### config.mk
export PLATFORM = asap7
export DESIGN_NAME = ofmap_writeback_ctrl
export DESIGN_NICKNAME = d
export VERILOG_FILES = /design/src/rtl/ofmap_writeback_ctrl.sv
export SDC_FILE = /design/constraint.sdc
export NUM_CORES = 1
export LEC_CHECK = 0
export ABC_AREA = 1
export BUFFER_PORTS_ARGS = -buffer_cell BUFx2_ASAP7_75t_R
export CORE_UTILIZATION = 59
export CORNER = BC
export CTS_CLUSTER_DIAMETER = 15
export DETAILED_ROUTE_END_ITERATION = 16
export MAX_ROUTING_LAYER = M5
export PLACE_DENSITY = 0.85
export SETUP_SLACK_MARGIN = 30.0
export SLEW_MARGIN = 20
export SYNTH_ARGS = -nofsm -noshare
export SYNTH_HDL_FRONTEND = slang
export SYNTH_SLANG_ARGS = --single-unit
### constraint.sdc
# times in ps, capacitances in fF
create_clock -name clock -period 264 [get_ports clock]
set_input_delay 39.6 -clock clock [delete_from_list [all_inputs] [get_ports clock]]
set_output_delay 39.6 -clock clock [all_outputs]
set_load 5 [all_outputs]
### src/rtl/ofmap_writeback_ctrl.sv
// Output feature-map write-back: quantises each finished accumulator lane and
// writes it into its output-map bank, flagging completion and dropped results.
module ofmap_writeback_ctrl #(
  parameter int DATA_WIDTH        = 16,
  parameter int ACC_WIDTH         = 32,
  parameter int NUM_DSP           = 2,
  parameter int NUM_ONEMULT       = 2,
  parameter int OUT_FEATURE_WIDTH = 3,
  parameter int FRAC_SHIFT        = 8,
  parameter int RELU              = 1,
  parameter int NUM_OUT_MEM       = NUM_DSP * NUM_ONEMULT,
  parameter int ADDR_WIDTH        = 4
) (
  input  logic                         clock,
  input  logic                         reset,
  input  logic                         clear,
  input  logic                         result_valid,
  input  logic [ACC_WIDTH*NUM_DSP-1:0] result_all,
  output logic [NUM_OUT_MEM-1:0]       out_wren,
  output logic [ADDR_WIDTH-1:0]        out_addr,
  output logic [DATA_WIDTH-1:0]        out_data,
  output logic                         busy,
  output logic                         wb_done,
  output logic                         overflow,
  output logic [1:0]                   dbg_state
);

  localparam int PIX_TOTAL = OUT_FEATURE_WIDTH * OUT_FEATURE_WIDTH;
  localparam int LANE_W    = (NUM_DSP > 1) ? $clog2(NUM_DSP) : 1;
  localparam int GRP_W     = (NUM_ONEMULT > 1) ? $clog2(NUM_ONEMULT) : 1;

  localparam logic [LANE_W-1:0]     LAST_LANE = LANE_W'(NUM_DSP - 1);
  localparam logic [ADDR_WIDTH-1:0] LAST_PIX  = ADDR_WIDTH'(PIX_TOTAL - 1);
  localparam logic [GRP_W-1:0]      LAST_GRP  = GRP_W'(NUM_ONEMULT - 1);

  localparam logic signed [ACC_WIDTH-1:0] SAT_MAX = ACC_WIDTH'(2**(DATA_WIDTH-1) - 1);
  localparam logic signed [ACC_WIDTH-1:0] SAT_MIN = ~SAT_MAX;

  typedef enum logic [1:0] {
    S_IDLE  = 2'd0,
    S_WRITE = 2'd1,
    S_DONE  = 2'd2
  } state_t;

  state_t state, state_nxt;

  logic [ACC_WIDTH*NUM_DSP-1:0] hold_reg;
  logic [LANE_W-1:0]            lane_cnt;
  logic [ADDR_WIDTH-1:0]        pix_cnt;
  logic [GRP_W-1:0]             grp_cnt;

  logic                         last_lane, last_pix, last_grp;
  logic [ACC_WIDTH-1:0]         lane_val;
  logic signed [ACC_WIDTH-1:0]  shifted, quant;
  logic [NUM_OUT_MEM-1:0]       wren_nxt;

  assign last_lane = (lane_cnt == LAST_LANE);
  assign last_pix  = (pix_cnt == LAST_PIX);
  assign last_grp  = (grp_cnt == LAST_GRP);

  assign busy      = (state == S_WRITE);
  assign dbg_state = state;

  always_ff @(posedge clock or posedge reset) begin
    if (reset) state <= S_IDLE;
    else       state <= state_nxt;
  end

  always_comb begin
    state_nxt = state;
    if (clear) begin
      state_nxt = S_IDLE;
    end else begin
      case (state)
        S_IDLE:  if (result_valid) state_nxt = S_WRITE;
        S_WRITE: if (last_lane) state_nxt = (last_pix && last_grp) ? S_DONE : S_IDLE;
        S_DONE:  state_nxt = S_DONE;
        default: state_nxt = S_IDLE;
      endcase
    end
  end

  always_comb begin
    lane_val = '0;
    for (int k = 0; k < NUM_DSP; k++) begin
      if (int'(lane_cnt) == k) lane_val = hold_reg[k*ACC_WIDTH +: ACC_WIDTH];
    end
  end

  // Shift at full accumulator width first so saturation sees the true magnitude.
  always_comb begin
    shifted = $signed(lane_val) >>> FRAC_SHIFT;
    quant   = shifted;
    if (RELU != 0 && quant[ACC_WIDTH-1]) quant = '0;
    if (quant > SAT_MAX)      quant = SAT_MAX;
    else if (quant < SAT_MIN) quant = SAT_MIN;
  end

  assign wren_nxt = NUM_OUT_MEM'(1) << (int'(grp_cnt) * NUM_DSP + int'(lane_cnt));

  always_ff @(posedge clock or posedge reset) begin
    if (reset) begin
      hold_reg <= '0;
      lane_cnt <= '0;
      pix_cnt  <= '0;
      grp_cnt  <= '0;
      out_wren <= '0;
      out_addr <= '0;
      out_data <= '0;
      wb_done  <= 1'b0;
      overflow <= 1'b0;
    end else begin
      out_wren <= '0;
      out_addr <= '0;
      out_data <= '0;
      if (clear) begin
        lane_cnt <= '0;
        pix_cnt  <= '0;
        grp_cnt  <= '0;
        wb_done  <= 1'b0;
        overflow <= 1'b0;
      end else begin
        case (state)
          S_IDLE: begin
            if (result_valid) begin
              hold_reg <= result_all;
              lane_cnt <= '0;
            end
          end
          S_WRITE: begin
            out_wren <= wren_nxt;
            out_addr <= pix_cnt;
            out_data <= quant[DATA_WIDTH-1:0];
            if (result_valid) overflow <= 1'b1;
            if (last_lane) begin
              lane_cnt <= '0;
              if (last_pix) begin
                pix_cnt <= '0;
                grp_cnt <= last_grp ? '0 : grp_cnt + GRP_W'(1);
              end else begin
                pix_cnt <= pix_cnt + ADDR_WIDTH'(1);
              end
            end else begin
              lane_cnt <= lane_cnt + LANE_W'(1);
            end
          end
          S_DONE: begin
            wb_done <= 1'b1;
            if (result_valid) overflow <= 1'b1;
          end
          default: ;
        endcase
      end
    end
  end

endmodule

# After elaboration in Yosys (flattened, before gate mapping)
# Index checks and enable logic that the tools add are counted.
# word_totals
register_bits	98
out_inout_bits	29
# classes
add_sub_neg	4
n_lt_le_gt_ge	2
n_eq_ne	5
shifts	1
muxes	33
n_bitwise	1
reduce_logical	16
# ops
operator	count
two-way mux 16 bit	4
two-way mux 32 bit	1
two-way mux 4 bit	8
less-than comparator 24 x 16 -> 1 bit (second input constant)	1
greater-than comparator 23 x 15 -> 1 bit (second input constant)	1
two-way mux 23 bit	1
two-way mux 1 bit	13
nonzero test 2 bit	6
two-way mux 2 bit	4
AND reduction 2 bit	4
one-hot mux 2 bit (3 select lines)	1
AND reduction 3 bit	2
adder 4 x 1 -> 4 bit (second input constant)	1
== test 4 bit (second input constant)	1
<< shifter 1 x 3 -> 4 bit (first input constant)	1
adder 2 x 1 -> 3 bit	1
!= test 3 x 2 -> 1 bit (second input constant)	1
!= test 3 bit (second input constant)	1
nonzero test 3 bit	1
adder 1 bit (second input constant)	2
== test 2 x 1 -> 1 bit (second input constant)	1
== test 2 bit (second input constant)	1
zero test 2 bit	1
one-hot mux 1 bit (2 select lines)	1
other kinds (3)	3

# Logic depth before layout (Yosys ltp)
# Gate-level depths: netlist (run 1).
# logic_depth
word_depth	7
depth_mapped	7
ltp_nobuf	6

# Least setup slack after synthesis (run 1)
# OpenSTA, ideal clock, no wires.
# synth_timing
path_kind	register to register
startpoint	register state[1] (netlist: dbg_state[1])
endpoint	register state[1] (netlist: dbg_state[1])
setup_time_ps	15.1
t_arrival_ps	150.7
t_required_ps	248.9
setup_slack_ps	98.2
path_stages_with_launch	6
synth_period_minus_slack_ps	165.8
path_cell_list	DFFASRHQNx1 NAND2x1 NOR2x2 NAND2x1 NAND2x1 NOR3x1
# synth_between
elab_chain_len	3
word_cells_on_any_way	8
classes_between	eq/ne (4); mux (2); reduce/logical (2)
# synth_rtl
item	line	source
start, declared	45	state_t state, state_nxt;
start signal, assigned	66	else state <= state_nxt;
== test 2 bit, or another cell as far along	74	case (state)
one-hot mux 2 bit (3 select lines), or another cell as far along	74	
two-way mux 2 bit / AND reduction 2 bit (equally long branches)	--	
# Several ways; a longest one is shown, not always the timed one.
# A chain may end at the register's enable or synchronous reset.

# Final worst setup path (run 1)
# layout_timing
startpoint	register state[0] (netlist: dbg_state[0])
endpoint	output port busy
# layout_between
elab_chain_len	1
# layout_rtl
item	line	source
== test 2 x 1 -> 1 bit	61	assign busy = (state == S_WRITE);
end, declared	22	output logic busy,
# Every way passes these cells.

==> results by group, run 1 <==
Drt
  – DRC violation count after routing: 0
  – Avg WL per Cell: 1.49 microns
  – Drt pass-1 iters: 3
  – DRT M2 WL: 322 microns
  – M4 wire len: 83 microns
  – Via count of the routed design: 3533
  – Via/cell ratio: 5.81
  – Detailed Route WL: 906 microns
  – WL M3: 452 microns
  – DRT iter0 DRCs: 87
  – Number of routed nets with antenna violations: 0

Yosys
  – Compound-Gate Fraction of Synth Area: 0.176
  – Yosys cell types: 25
  – Post-synthesis simple-gate area fraction: 0.194
  – Syn avg cell area: 0.157 sq um
  – Synth Cell Area: 55.0 sq um
  – Share of the synthesized area in the top cell type: 0.559
  – Adder-Cell Fraction of Synth Area: 0
  – Largest area contributor in the netlist: DFFASRHQNx1
  – Post-synthesis cell count: 350
  – Number of synthesized register bits: 81
  – Synth area leaders: DFFASRHQNx1, NAND2x1, OA21x2
  – Sequential share of the synthesized area: 0.559
  – XOR/XNOR Fraction of Synth Area: 0
  – YS warnings: 1
  – Largest family of logic cells by synthesized area: simple AND/OR/NAND/NOR gates

CTS
  – Clock buffer depth: 2
  – H-Tree Depth: 3
  – Clock latency on the worst-skew pair: 48 ps
  – Post-CTS sizing: 0
  – Clock sink total: 81
  – CTS buffer count: 9
  – Clk pin slew, worst setup/hold paths: 31 ps
  – CTS tree: done
  – Clock root buffer: BUFx2

Placed design
  – Final estimated routing congestion in global placement: 0.606
  – PortBufs: 79
  – Area after DPL: 65.2 sq um
  – Dpl cells: 569
  – DP HPWL: 666 microns

Floorplanning
  – Cell row count: 35
  – Width of the die: 11.7 microns
  – Die area: 136 sq um
  – DIE HEIGHT: 11.7 microns
  – Core region area: 90.8 sq um
  – Initial core utilization: 0.605
  – Io pins: 97

Min path
  – Hold depth: 2
  – Hold Crit Start: result_all[56]
  – WHS Endpoint: hold_reg[56]$_DFFE_PP0P_
  – Hold Crit Class: in -> reg

Setup path
  – CP startpoint kind: register
  – FF-to-FF path depth: 6
  – Crit. End Element: output pin
  – Reg2Reg Setup Slack: 56 ps
  – CP Data Arrival Time: 175 ps
  – CP peak stage delay: 54 ps
  – R2R Path End: hold_reg[28]$_DFFE_PP0P_
  – CP Max Fanout: 5
  – Crit-path cells: INVx3, NAND2x1, INVx1, BUFx2
  – RR Startpoint: dbg_state[1]$_DFFE_PP0P_
  – Crit path max-delay cell type: DFFASRHQNx1
  – Critical path type: reg -> out
  – Data required, critical path: 224 ps

Finish
  – Post-route insts no fill: 608
  – Post-route cell area: 68.4 sq um
  – Number of diodes: 0
  – Max FFs per register: 48
  – Nets: 601
  – Commonest cells after routing, fill and taps aside: BUFx2, DFFASRHQNx1, TIEHIx1
  – Layout area overhead: 24.4%
  – Commonest non-fill, non-tap cell in the layout: BUFx2
  – Share of cells above drive strength 1: 0.385

Global route
  – GR Overflow Total: 0
  – First-pass GRT wire length: 1.49 mm
  – Vias in the first global route: 3321
  – Largest net degree at the start of global routing: 82
  – Global Route Usage Sum: 0.110

Outcome
  – Status: complete, no violations

Timing
  – Final Hold Vio Count: 0
  – Fmax: 4660 MHz
  – Slew HR: 0.519
  – Slew Viols, Final: 0
  – Worst-margin pin slew: 154 ps
  – Setup TNS: 0 ps
  – Tcrit/Tclk final: 0.814
  – Fin crit period: 215 ps
  – RSZ-0062 raised after global routing: false
  – Skew final: 4.59 ps
  – Final Setup Violations: 0

Power
  – Leak: 31.6 nW
  – Worst vdd ir: 5.45 mV
  – Power per cell area: 15300 nW/um^2

Job
  – Max-cap viol count: 0
layer usage:
layer	vias to the layer above	share of wire	GRT usage
M1	1382	-	-
M2	1910	0.36	0.192
M3	193	0.50	0.165
M4	48	0.092	0.0216
M5	0	0.053	0.0358
M6	0	0	-
M7	-	0	-
area by class of cell:
class | instances | area [sq um]
Multi-Input combinational cell | 210 | 20.4
Sequential cell | 81 | 30.7
Tie cell | 82 | 3.59
Clock buffer | 11 | 0.962
Clock inverter | 5 | 0.467
Inverter | 39 | 1.79
Timing Repair Buffer | 110 | 8.44
Fill cell | 484 | 22.5
Tap cell | 70 | 2.04
synth_stat cells:
cell and instances:
AND2x2 23, DFFASRHQNx1 81, NAND3x1 2, TIEHIx1 1
INVx4 1, OA21x2 51, INVx3 1, NOR2x2 1
BUFx3 5, AOI21x1 20, NOR3x1 1, INVx1 37
AND3x1 4, BUFx2 5, BUFx12f 1, OR4x1 1
NAND2x2 2, OAI21x1 5, BUFx4f 2, AND3x4 1
BUFx6f 5, TIELOx1 1, NAND2x1 67, NOR2x1 14
AO21x1 18
repair_timing:
action,4_1_cts,5_1_grt
setup buffers,0,1
endpoints found under the hold margin,0,22
hold buffers,0,22
endpoints found under the setup margin,0,1
critical path, delay by kind of cell, from the launching register on:
family        cells  cell delay [ps]
simple gates      1               24
flops             1               54
buf+inv           3               50
worst max-delay path by stage:
stage	from	endpoint	slack (ps)	cells past startpoint
6_report	dbg_state[0]$_DFFE_PP0P_	busy	49	4
5_1_grt	dbg_state[0]$_DFFE_PP0P_	busy	40	4
4_1_cts	dbg_state[1]$_DFFE_PP0P_	busy	38	3
3_5_place_dp	clear	hold_reg[28]$_DFFE_PP0P_	48	7
3_3_place_gp	clear	hold_reg[61]$_DFFE_PP0P_	50	7
2_1_floorplan	reset	dbg_state[0]$_DFFE_PP0P_	78	1
report_power, final:
group          switching, mW  leakage (nW)  internal, mW
combinational          0.138          21.3         0.151
clock                  0.170          1.02        0.0912
sequential            0.0475          9.28         0.446
total                  0.355          31.6         0.687
stage by stage:
stage          utilization  power (mW)  hold slack, ps  setup WS, ps
2_1_floorplan            -       0.744            42.0          77.8
3_3_place_gp         0.718       0.780            43.2          50.3
3_5_place_dp         0.718       0.785            43.8          48.4
4_1_cts              0.734        1.04            1.32          37.8
5_1_grt              0.753        1.08          -0.331          39.9
6_report             0.753        1.04            2.97          49.2
cell families after synthesis:
kind of cell	count (synthesis)
compound gates	94
buf+inv	57
flops	81
other cells	2
simple gates	116
(Power assumes the default switching activity.)
==> run 2, diff against run 1 <==
--- a/config.mk
+++ b/config.mk
@@ -7,12 +7,12 @@
 export LEC_CHECK = 0
 export ABC_AREA = 1
 export BUFFER_PORTS_ARGS = -buffer_cell BUFx2_ASAP7_75t_R
-export CORE_UTILIZATION = 59
+export CORE_UTILIZATION = 55
 export CORNER = BC
 export CTS_CLUSTER_DIAMETER = 15
 export DETAILED_ROUTE_END_ITERATION = 16
 export MAX_ROUTING_LAYER = M5
-export PLACE_DENSITY = 0.85
+export PLACE_DENSITY = 0.8
 export SETUP_SLACK_MARGIN = 30.0
 export SLEW_MARGIN = 20
 export SYNTH_ARGS = -nofsm -noshare
==> constraint.sdc (replaced) <==
# times in ps, capacitances in fF
create_clock -name clock -period 220 [get_ports clock]
set_input_delay 33 -clock clock [delete_from_list [all_inputs] [get_ports clock]]
set_output_delay 33 -clock clock [all_outputs]
set_load 5 [all_outputs]
==> results by group, run 2 (synthesis results as in run 1) <==
Placed design
  – Final estimated routing congestion in global placement: 0.589 (-2.8%)
  – Area after DPL: 65.4 sq um (+0.27%)
  – DP HPWL: 681 microns (+2.3%)
  – Dpl cells: 573 (+0.70%)
  – PortBufs: 79 (unchanged)

Setup path
  – Critical path type: reg -> out
  – CP Max Fanout: 3 (-2)
  – FF-to-FF path depth: 6 (unchanged)
  – CP Data Arrival Time: 152 ps (-23 ps)
  – CP startpoint kind: register
  – Data required, critical path: 187 ps (-37 ps)
  – Crit. End Element: output pin

Global route
  – First-pass GRT wire length: 1.61 mm (+7.6%)
  – Largest net degree at the start of global routing: 64 (-22%)
  – Global Route Usage Sum: 0.108 (-0.00115)
  – Vias in the first global route: 3633 (+9.4%)
  – GR Overflow Total: 0 (unchanged)

Drt
  – Number of routed nets with antenna violations: 0 (unchanged)
  – Avg WL per Cell: 1.48 microns (-1.0%)
  – DRC violation count after routing: 0 (unchanged)
  – DRT iter0 DRCs: 83 (-4.6%)
  – Detailed Route WL: 947 microns (+4.5%)
  – Via count of the routed design: 3705 (+4.9%)
  – Via/cell ratio: 5.77 (-0.69%)
  – Drt pass-1 iters: 2 (-1)

Timing
  – Fin crit period: 185 ps
  – Setup TNS: 0 ps (unchanged)
  – Final Hold Vio Count: 0 (unchanged)
  – Fmax: 5410 MHz
  – Final Setup Violations: 0 (unchanged)
  – Tcrit/Tclk final: 0.841
  – Skew final: 4.28 ps (-0.307 ps)
  – Slew Viols, Final: 0 (unchanged)
  – Worst-margin pin slew: 129 ps (-24.7 ps)
  – RSZ-0062 raised after global routing: true
  – Slew HR: 0.596 (+0.0772)

Floorplanning
  – Cell row count: 36 (+2.9%)
  – Width of the die: 12.0 microns (+3.0%)
  – Die area: 144 sq um (+6.0%)
  – DIE HEIGHT: 12.0 microns (+3.0%)
  – Core region area: 96.6 sq um (+6.3%)
  – Io pins: 97 (unchanged)
  – Initial core utilization: 0.569 (-0.0360)

Power
  – Worst vdd ir: 5.20 mV (-4.6%)
  – Power per cell area: 17700 nW/um^2 (+16%)
  – Leak: 33.3 nW (+5.1%)

Finish
  – Post-route insts no fill: 642 (+5.6%)
  – Share of cells above drive strength 1: 0.421 (+0.0363)
  – Post-route cell area: 70.8 sq um (+3.5%)
  – Number of diodes: 0 (unchanged)
  – Commonest non-fill, non-tap cell in the layout: BUFx2
  – Commonest cells after routing, fill and taps aside: BUFx2, DFFASRHQNx1, TIEHIx1
  – Max FFs per register: 48 (unchanged)
  – Layout area overhead: 28.8%
  – Nets: 633 (+5.3%)

CTS
  – CTS buffer count: 9 (unchanged)
  – CTS tree: done
  – Clock latency on the worst-skew pair: 48 ps (about the same)
  – H-Tree Depth: 3 (unchanged)
  – Clock buffer depth: 2 (unchanged)
  – Clock sink total: 81 (unchanged)
  – Clk pin slew, worst setup/hold paths: 29 ps (-2 ps)
  – Clock root buffer: BUFx2

Min path
  – Hold Crit Class: in -> async

Outcome
  – Status: complete, no violations

Job
  – Max-cap viol count: 0 (unchanged)
run 2: changes by cell type in the layout (fill, tap and decap cells not counted), sizes merged:
cell,previous run,this run
INV,44,43
BUF,121,154
run 2: critical path, cell delays in order (launching register included):
cell	delay, ps
DFFASRHQNx1	52
INVx3	11
NAND2x2	11
INVx1	11
BUFx3	19
run 2: through the flow:
step	hold WS, ps	utilization	power, mW	worst slack, ps
6_report	4.29	0.733	1.25	35.0
5_1_grt	3.55	0.733	1.29	28.5
4_1_cts	4.73	0.732	1.25	32.2
3_5_place_dp	43.8	0.677	0.942	31.2
3_3_place_gp	43.4	0.677	0.938	32.4
2_1_floorplan	37.9	-	0.893	40.4
run 2: worst paths after layout:
kind | startpoint | endpoint | slack (ps)
min in group clock | result_all[56] | hold_reg[56]$_DFFE_PP0P_ | 8
worst max-delay path | dbg_state[0]$_DFFE_PP0P_ | busy | 35
worst min-delay path | reset | out_data[10]$_DFF_PP0_ | 4
max in group asynchronous | reset | hold_reg[60]$_DFFE_PP0P_ | 143
worst min register to register | pix_cnt[2]$_DFFE_PP0P_ | pix_cnt[2]$_DFFE_PP0P_ | 44
worst max register to register | dbg_state[0]$_DFFE_PP0P_ | hold_reg[54]$_DFFE_PP0P_ | 39
run 2: where the power goes:
group	switching, mW	internal [mW]	leakage, nW
Sequential	0.0576	0.535	9.28
Combinational	0.169	0.192	23.1
Clock	0.191	0.108	0.935
Total	0.417	0.835	33.3
run 2: final cells by class:
type / count / area (sq um)
Clock buffer: 12 / 1.04
Clock inverter: 4 / 0.321
Fill cell: 483 / 25.8
Inverter: 39 / 1.79
Multi-Input combinational cell: 210 / 20.4
Sequential cell: 81 / 30.7
Tap cell: 72 / 2.10
Tie cell: 82 / 3.59
Timing Repair Buffer: 142 / 10.8
run 2: metal layers:
metal,GRT usage,vias up,share of wire,wire length [microns]
M2,0.187,1986,0.37,351
M7,-,-,0,0
M5,0.0328,0,0.046,44
M6,-,0,0,0
M3,0.167,225,0.49,461
M1,-,1446,-,-
M4,0.0236,48,0.094,89
run 2: timing repair:
item / 4_1_cts / 5_1_grt
hold buffers: 49 / 0
setup endpoints to repair: 1 / 25
hold endpoints to repair: 66 / 0
setup buffers: 3 / 1
pin swaps: 1 / 0
gates resized for setup: 1 / 1
==> run 3, diff against run 2 <==
--- a/config.mk
+++ b/config.mk
@@ -5,7 +5,7 @@
 export SDC_FILE = /design/constraint.sdc
 export NUM_CORES = 1
 export LEC_CHECK = 0
-export ABC_AREA = 1
+export ABC_AREA = 0
 export BUFFER_PORTS_ARGS = -buffer_cell BUFx2_ASAP7_75t_R
 export CORE_UTILIZATION = 55
 export CORNER = BC
==> constraint.sdc (replaced) <==
# times in ps, capacitances in fF
create_clock -name clock -period 175 [get_ports clock]
set_input_delay 26.25 -clock clock [delete_from_list [all_inputs] [get_ports clock]]
set_output_delay 26.25 -clock clock [all_outputs]
set_load 5 [all_outputs]
==> results by group, run 3 <==
Finish
  – Multi-input combinational cell area: 22.0 sq um (+7.6%)
  – Share of cells above drive strength 1: 0.600 (+0.179)
  – Reg area: 30.7 sq um (unchanged)
  – FILL cells: 374 (-23%)
  – Commonest cells after routing, fill and taps aside: BUFx2, DFFASRHQNx1, TIEHIx1
  – Nets: 686 (+8.4%)
  – Final Util: 0.842 (+0.109)
  – Max FFs per register: 48 (unchanged)
  – Number of diodes: 0 (unchanged)
  – Layout area overhead: 49.0%
  – Commonest non-fill, non-tap cell in the layout: BUFx2
  – Post-route insts no fill: 694 (+8.1%)

Outcome
  – Failing checks: negative setup slack
  – Status: finished with violations

Timing
  – Slew Viols, Final: 0 (unchanged)
  – Tcrit/Tclk final: 1.02
  – Skew final: 5.33 ps (+1.05 ps)
  – Slew HR: 0.777 (+0.181)
  – Fmax: 5630 MHz
  – Worst hold margin: 2.65 ps (-1.64 ps)
  – Fin crit period: 178 ps
  – Setup TNS: -16.4 ps (-16.4 ps)
  – RSZ-0062 raised after global routing: true
  – Final Setup Violations: 13 (+13)
  – Worst-margin pin slew: 71.4 ps (-57.8 ps)
  – Final Hold Vio Count: 0 (unchanged)
  – Worst Slack Setup Final: -2.76 ps (-37.8 ps)

Drt
  – DRC violation count after routing: 0 (unchanged)
  – DRT iter0 DRCs: 85 (+2.4%)
  – Number of routed nets with antenna violations: 0 (unchanged)
  – Detailed Route WL: 1.21 mm (+28%)
  – Via/cell ratio: 5.94 (+3.0%)
  – Avg WL per Cell: 1.74 microns (+18%)
  – Drt pass-1 iters: 3 (+1)
  – M4 wire len: 139 microns (+56%)
  – WL M3: 644 microns (+40%)
  – Via count of the routed design: 4125 (+11%)
  – DRT M2 WL: 368 microns (+4.8%)
  – Top sig layer: M5

CTS
  – Clk pin slew, worst setup/hold paths: 28 ps (about the same)
  – CTS buffer count: 9 (unchanged)
  – H-Tree Depth: 3 (unchanged)
  – Clock root buffer: BUFx2
  – Clock sink total: 81 (unchanged)
  – CTS tree: done
  – Clock latency on the worst-skew pair: 48 ps (about the same)
  – Clock buffer depth: 2 (unchanged)

Floorplanning
  – DIE HEIGHT: 11.9 microns (-0.54%)
  – Width of the die: 11.9 microns (-0.54%)
  – Core region area: 96.1 sq um (-0.54%)
  – Die area: 142 sq um (-1.1%)
  – Cell row count: 36 (unchanged)
  – Initial core utilization: 0.565 (-0.00433)
  – Io pins: 97 (unchanged)

Power
  – Net Sw Frac: 0.322 (-0.0108)
  – Clock Power Share: 0.243 (+0.004)
  – Worst vdd ir: 9.01 mV (+73%)
  – Switching power: 0.575 mW (+38%)
  – Sequential Power Share: 0.433 (-0.040)
  – Comb power frac: 0.324 (+0.036)
  – Leak: 48.0 nW (+44%)
  – Int Power: 1.21 mW (+45%)
  – Power per cell area: 22100 nW/um^2 (+25%)

Setup path
  – Cell mode on critical path: BUFx6f
  – CP peak stage delay: 47 ps (-5 ps)
  – Crit path max-delay cell type: DFFASRHQNx1
  – RR Startpoint: dbg_state[1]$_DFFE_PP0P_
  – CP startpoint: dbg_state[1]$_DFFE_PP0P_
  – Crit-path cells: BUFx3, INVx4, OR3x2, BUFx6f, BUFx6f, NAND2x2, OA21x2
  – Data required, critical path: 209 ps (+21 ps)
  – CP Max Fanout: 5 (+2)
  – CP startpoint kind: register
  – CP Data Arrival Time: 211 ps (+59 ps)
  – Critical path type: reg -> reg
  – Worst Path Buf+Inv: 4 (+1)
  – Delay-heaviest family, CP: buffers and inverters
  – Crit. End Element: register

Yosys
  – Sequential share of the synthesized area: 0.566 (+0.00736)
  – Synth async-reset ratio: 1.00 (unchanged)
  – Largest family of logic cells by synthesized area: compound AO/OA/AOI/OAI gates
  – Synth Cell Area: 54.3 sq um (-1.3%)
  – Most instantiated library cell after synthesis: DFFASRHQNx1
  – Syn avg cell area: 0.163 sq um (+4.1%)
  – XOR/XNOR Fraction of Synth Area: 0.00296 (+0.00296)
  – Top FF cell, synth: DFFASRHQNx1
  – Number of synthesized register bits: 81 (unchanged)
  – Post-synthesis simple-gate area fraction: 0.171 (-0.0227)
  – Most instantiated cells after synthesis: DFFASRHQNx1, OA21x2, NAND2x1
  – YS warnings: 1 (unchanged)
  – Largest area contributor in the netlist: DFFASRHQNx1
  – Synth area leaders: DFFASRHQNx1, OA21x2, NAND2x1
  – Compound-Gate Fraction of Synth Area: 0.177 (+0.000710)
  – Yosys cell types: 29 (+16%)
  – Post-synthesis cell count: 332 (-5.1%)
  – Share of the synthesized area in the top cell type: 0.566 (+0.00736)
  – Adder-Cell Fraction of Synth Area: 0 (unchanged)

Global route
  – GR Overflow Total: 0 (unchanged)
  – Largest net degree at the start of global routing: 36 (-44%)
  – Vias in the first global route: 3930 (+8.2%)
  – Global Route Usage Sum: 0.135 (+0.0267)
  – First-pass GRT wire length: 1.84 mm (+15%)

Placed design
  – PortBufs: 79 (unchanged)
  – DP Worst Slack: 10.2 ps (-21.1 ps)
  – DP HPWL: 687 microns (+0.90%)
  – Dpl cells: 560 (-2.3%)
  – Final estimated routing congestion in global placement: 0.574 (-2.6%)

Job
  – Max-cap viol count: 0 (unchanged)

Min path
  – Hold Crit Class: in -> reg
  – Hold Crit Start: result_all[61]
## run 3: routing by layer
metal  vias to the layer above  track usage
M6                           0            -
M5                           0       0.0325
M3                         315        0.226
M4                          62       0.0273
M2                        2184        0.220
M7                           -            -
M1                        1564            -
## run 3: stage by stage
stage	power [mW]	area, sq um
after floorplan	1.12	58.1
after global placement	1.17	65.0
after detailed placement	1.18	65.0
after CTS	1.72	76.3
after global routing	1.83	80.8
final	1.78	80.8
## run 3: path summary, 6_finish.rpt
| check | end | slack [ps] | cells after the start |
|---|---|---|---|
| max in group asynchronous | hold_reg[23]$_DFFE_PP0P_ | 102 | 5 |
| min | hold_reg[61]$_DFFE_PP0P_ | 3 | 3 |
| max | hold_reg[25]$_DFFE_PP0P_ | -3 | 7 |
| max reg2reg | hold_reg[25]$_DFFE_PP0P_ | -3 | 7 |
| min reg2reg | hold_reg[62]$_DFFE_PP0P_ | 48 | 2 |
| min in group asynchronous | out_data[1]$_DFF_PP0_ | 12 | 4 |
## run 3: cell families after synthesis
group                     after synthesis
AOI/OAI and AO/OA                      90
buffers and inverters                  55
and+or+nand+nor                       103
DFF                                    81
other                                   2
xor gates and xnor gates                1
## run 3: worst min-delay path, stage by stage
cell and delay [ps]:
BUFx2 11, BUFx2 12, OA21x2 16
## run 3: area by class of cell
cell class                 count  area share
timing repair buffer         213       0.236
multi-input combinational    196       0.272
clock inverter                 1    0.000902
sequential                    81       0.380
inverter                      35      0.0216
tap                           72      0.0260
clock buffer                  14      0.0191
tie                           82      0.0444
## run 3: repair_timing
action | CTS | global route
endpoints found under the setup margin | 84 | 103
pin swaps | 27 | 22
gates resized for setup | 77 | 46
endpoints found under the hold margin | 71 | 20
hold buffers | 50 | 18
setup buffers | 24 | 15
gates cloned | 9 | 3
## run 3: power by group through the flow
stage	Sequential, mW	Combinational (mW)	Clock [mW]
after floorplan	0.755	0.366	0
after global routing	0.777	0.601	0.454
after CTS	0.764	0.520	0.432
final	0.772	0.579	0.434
after global placement	0.759	0.411	0
after detailed placement	0.761	0.415	0
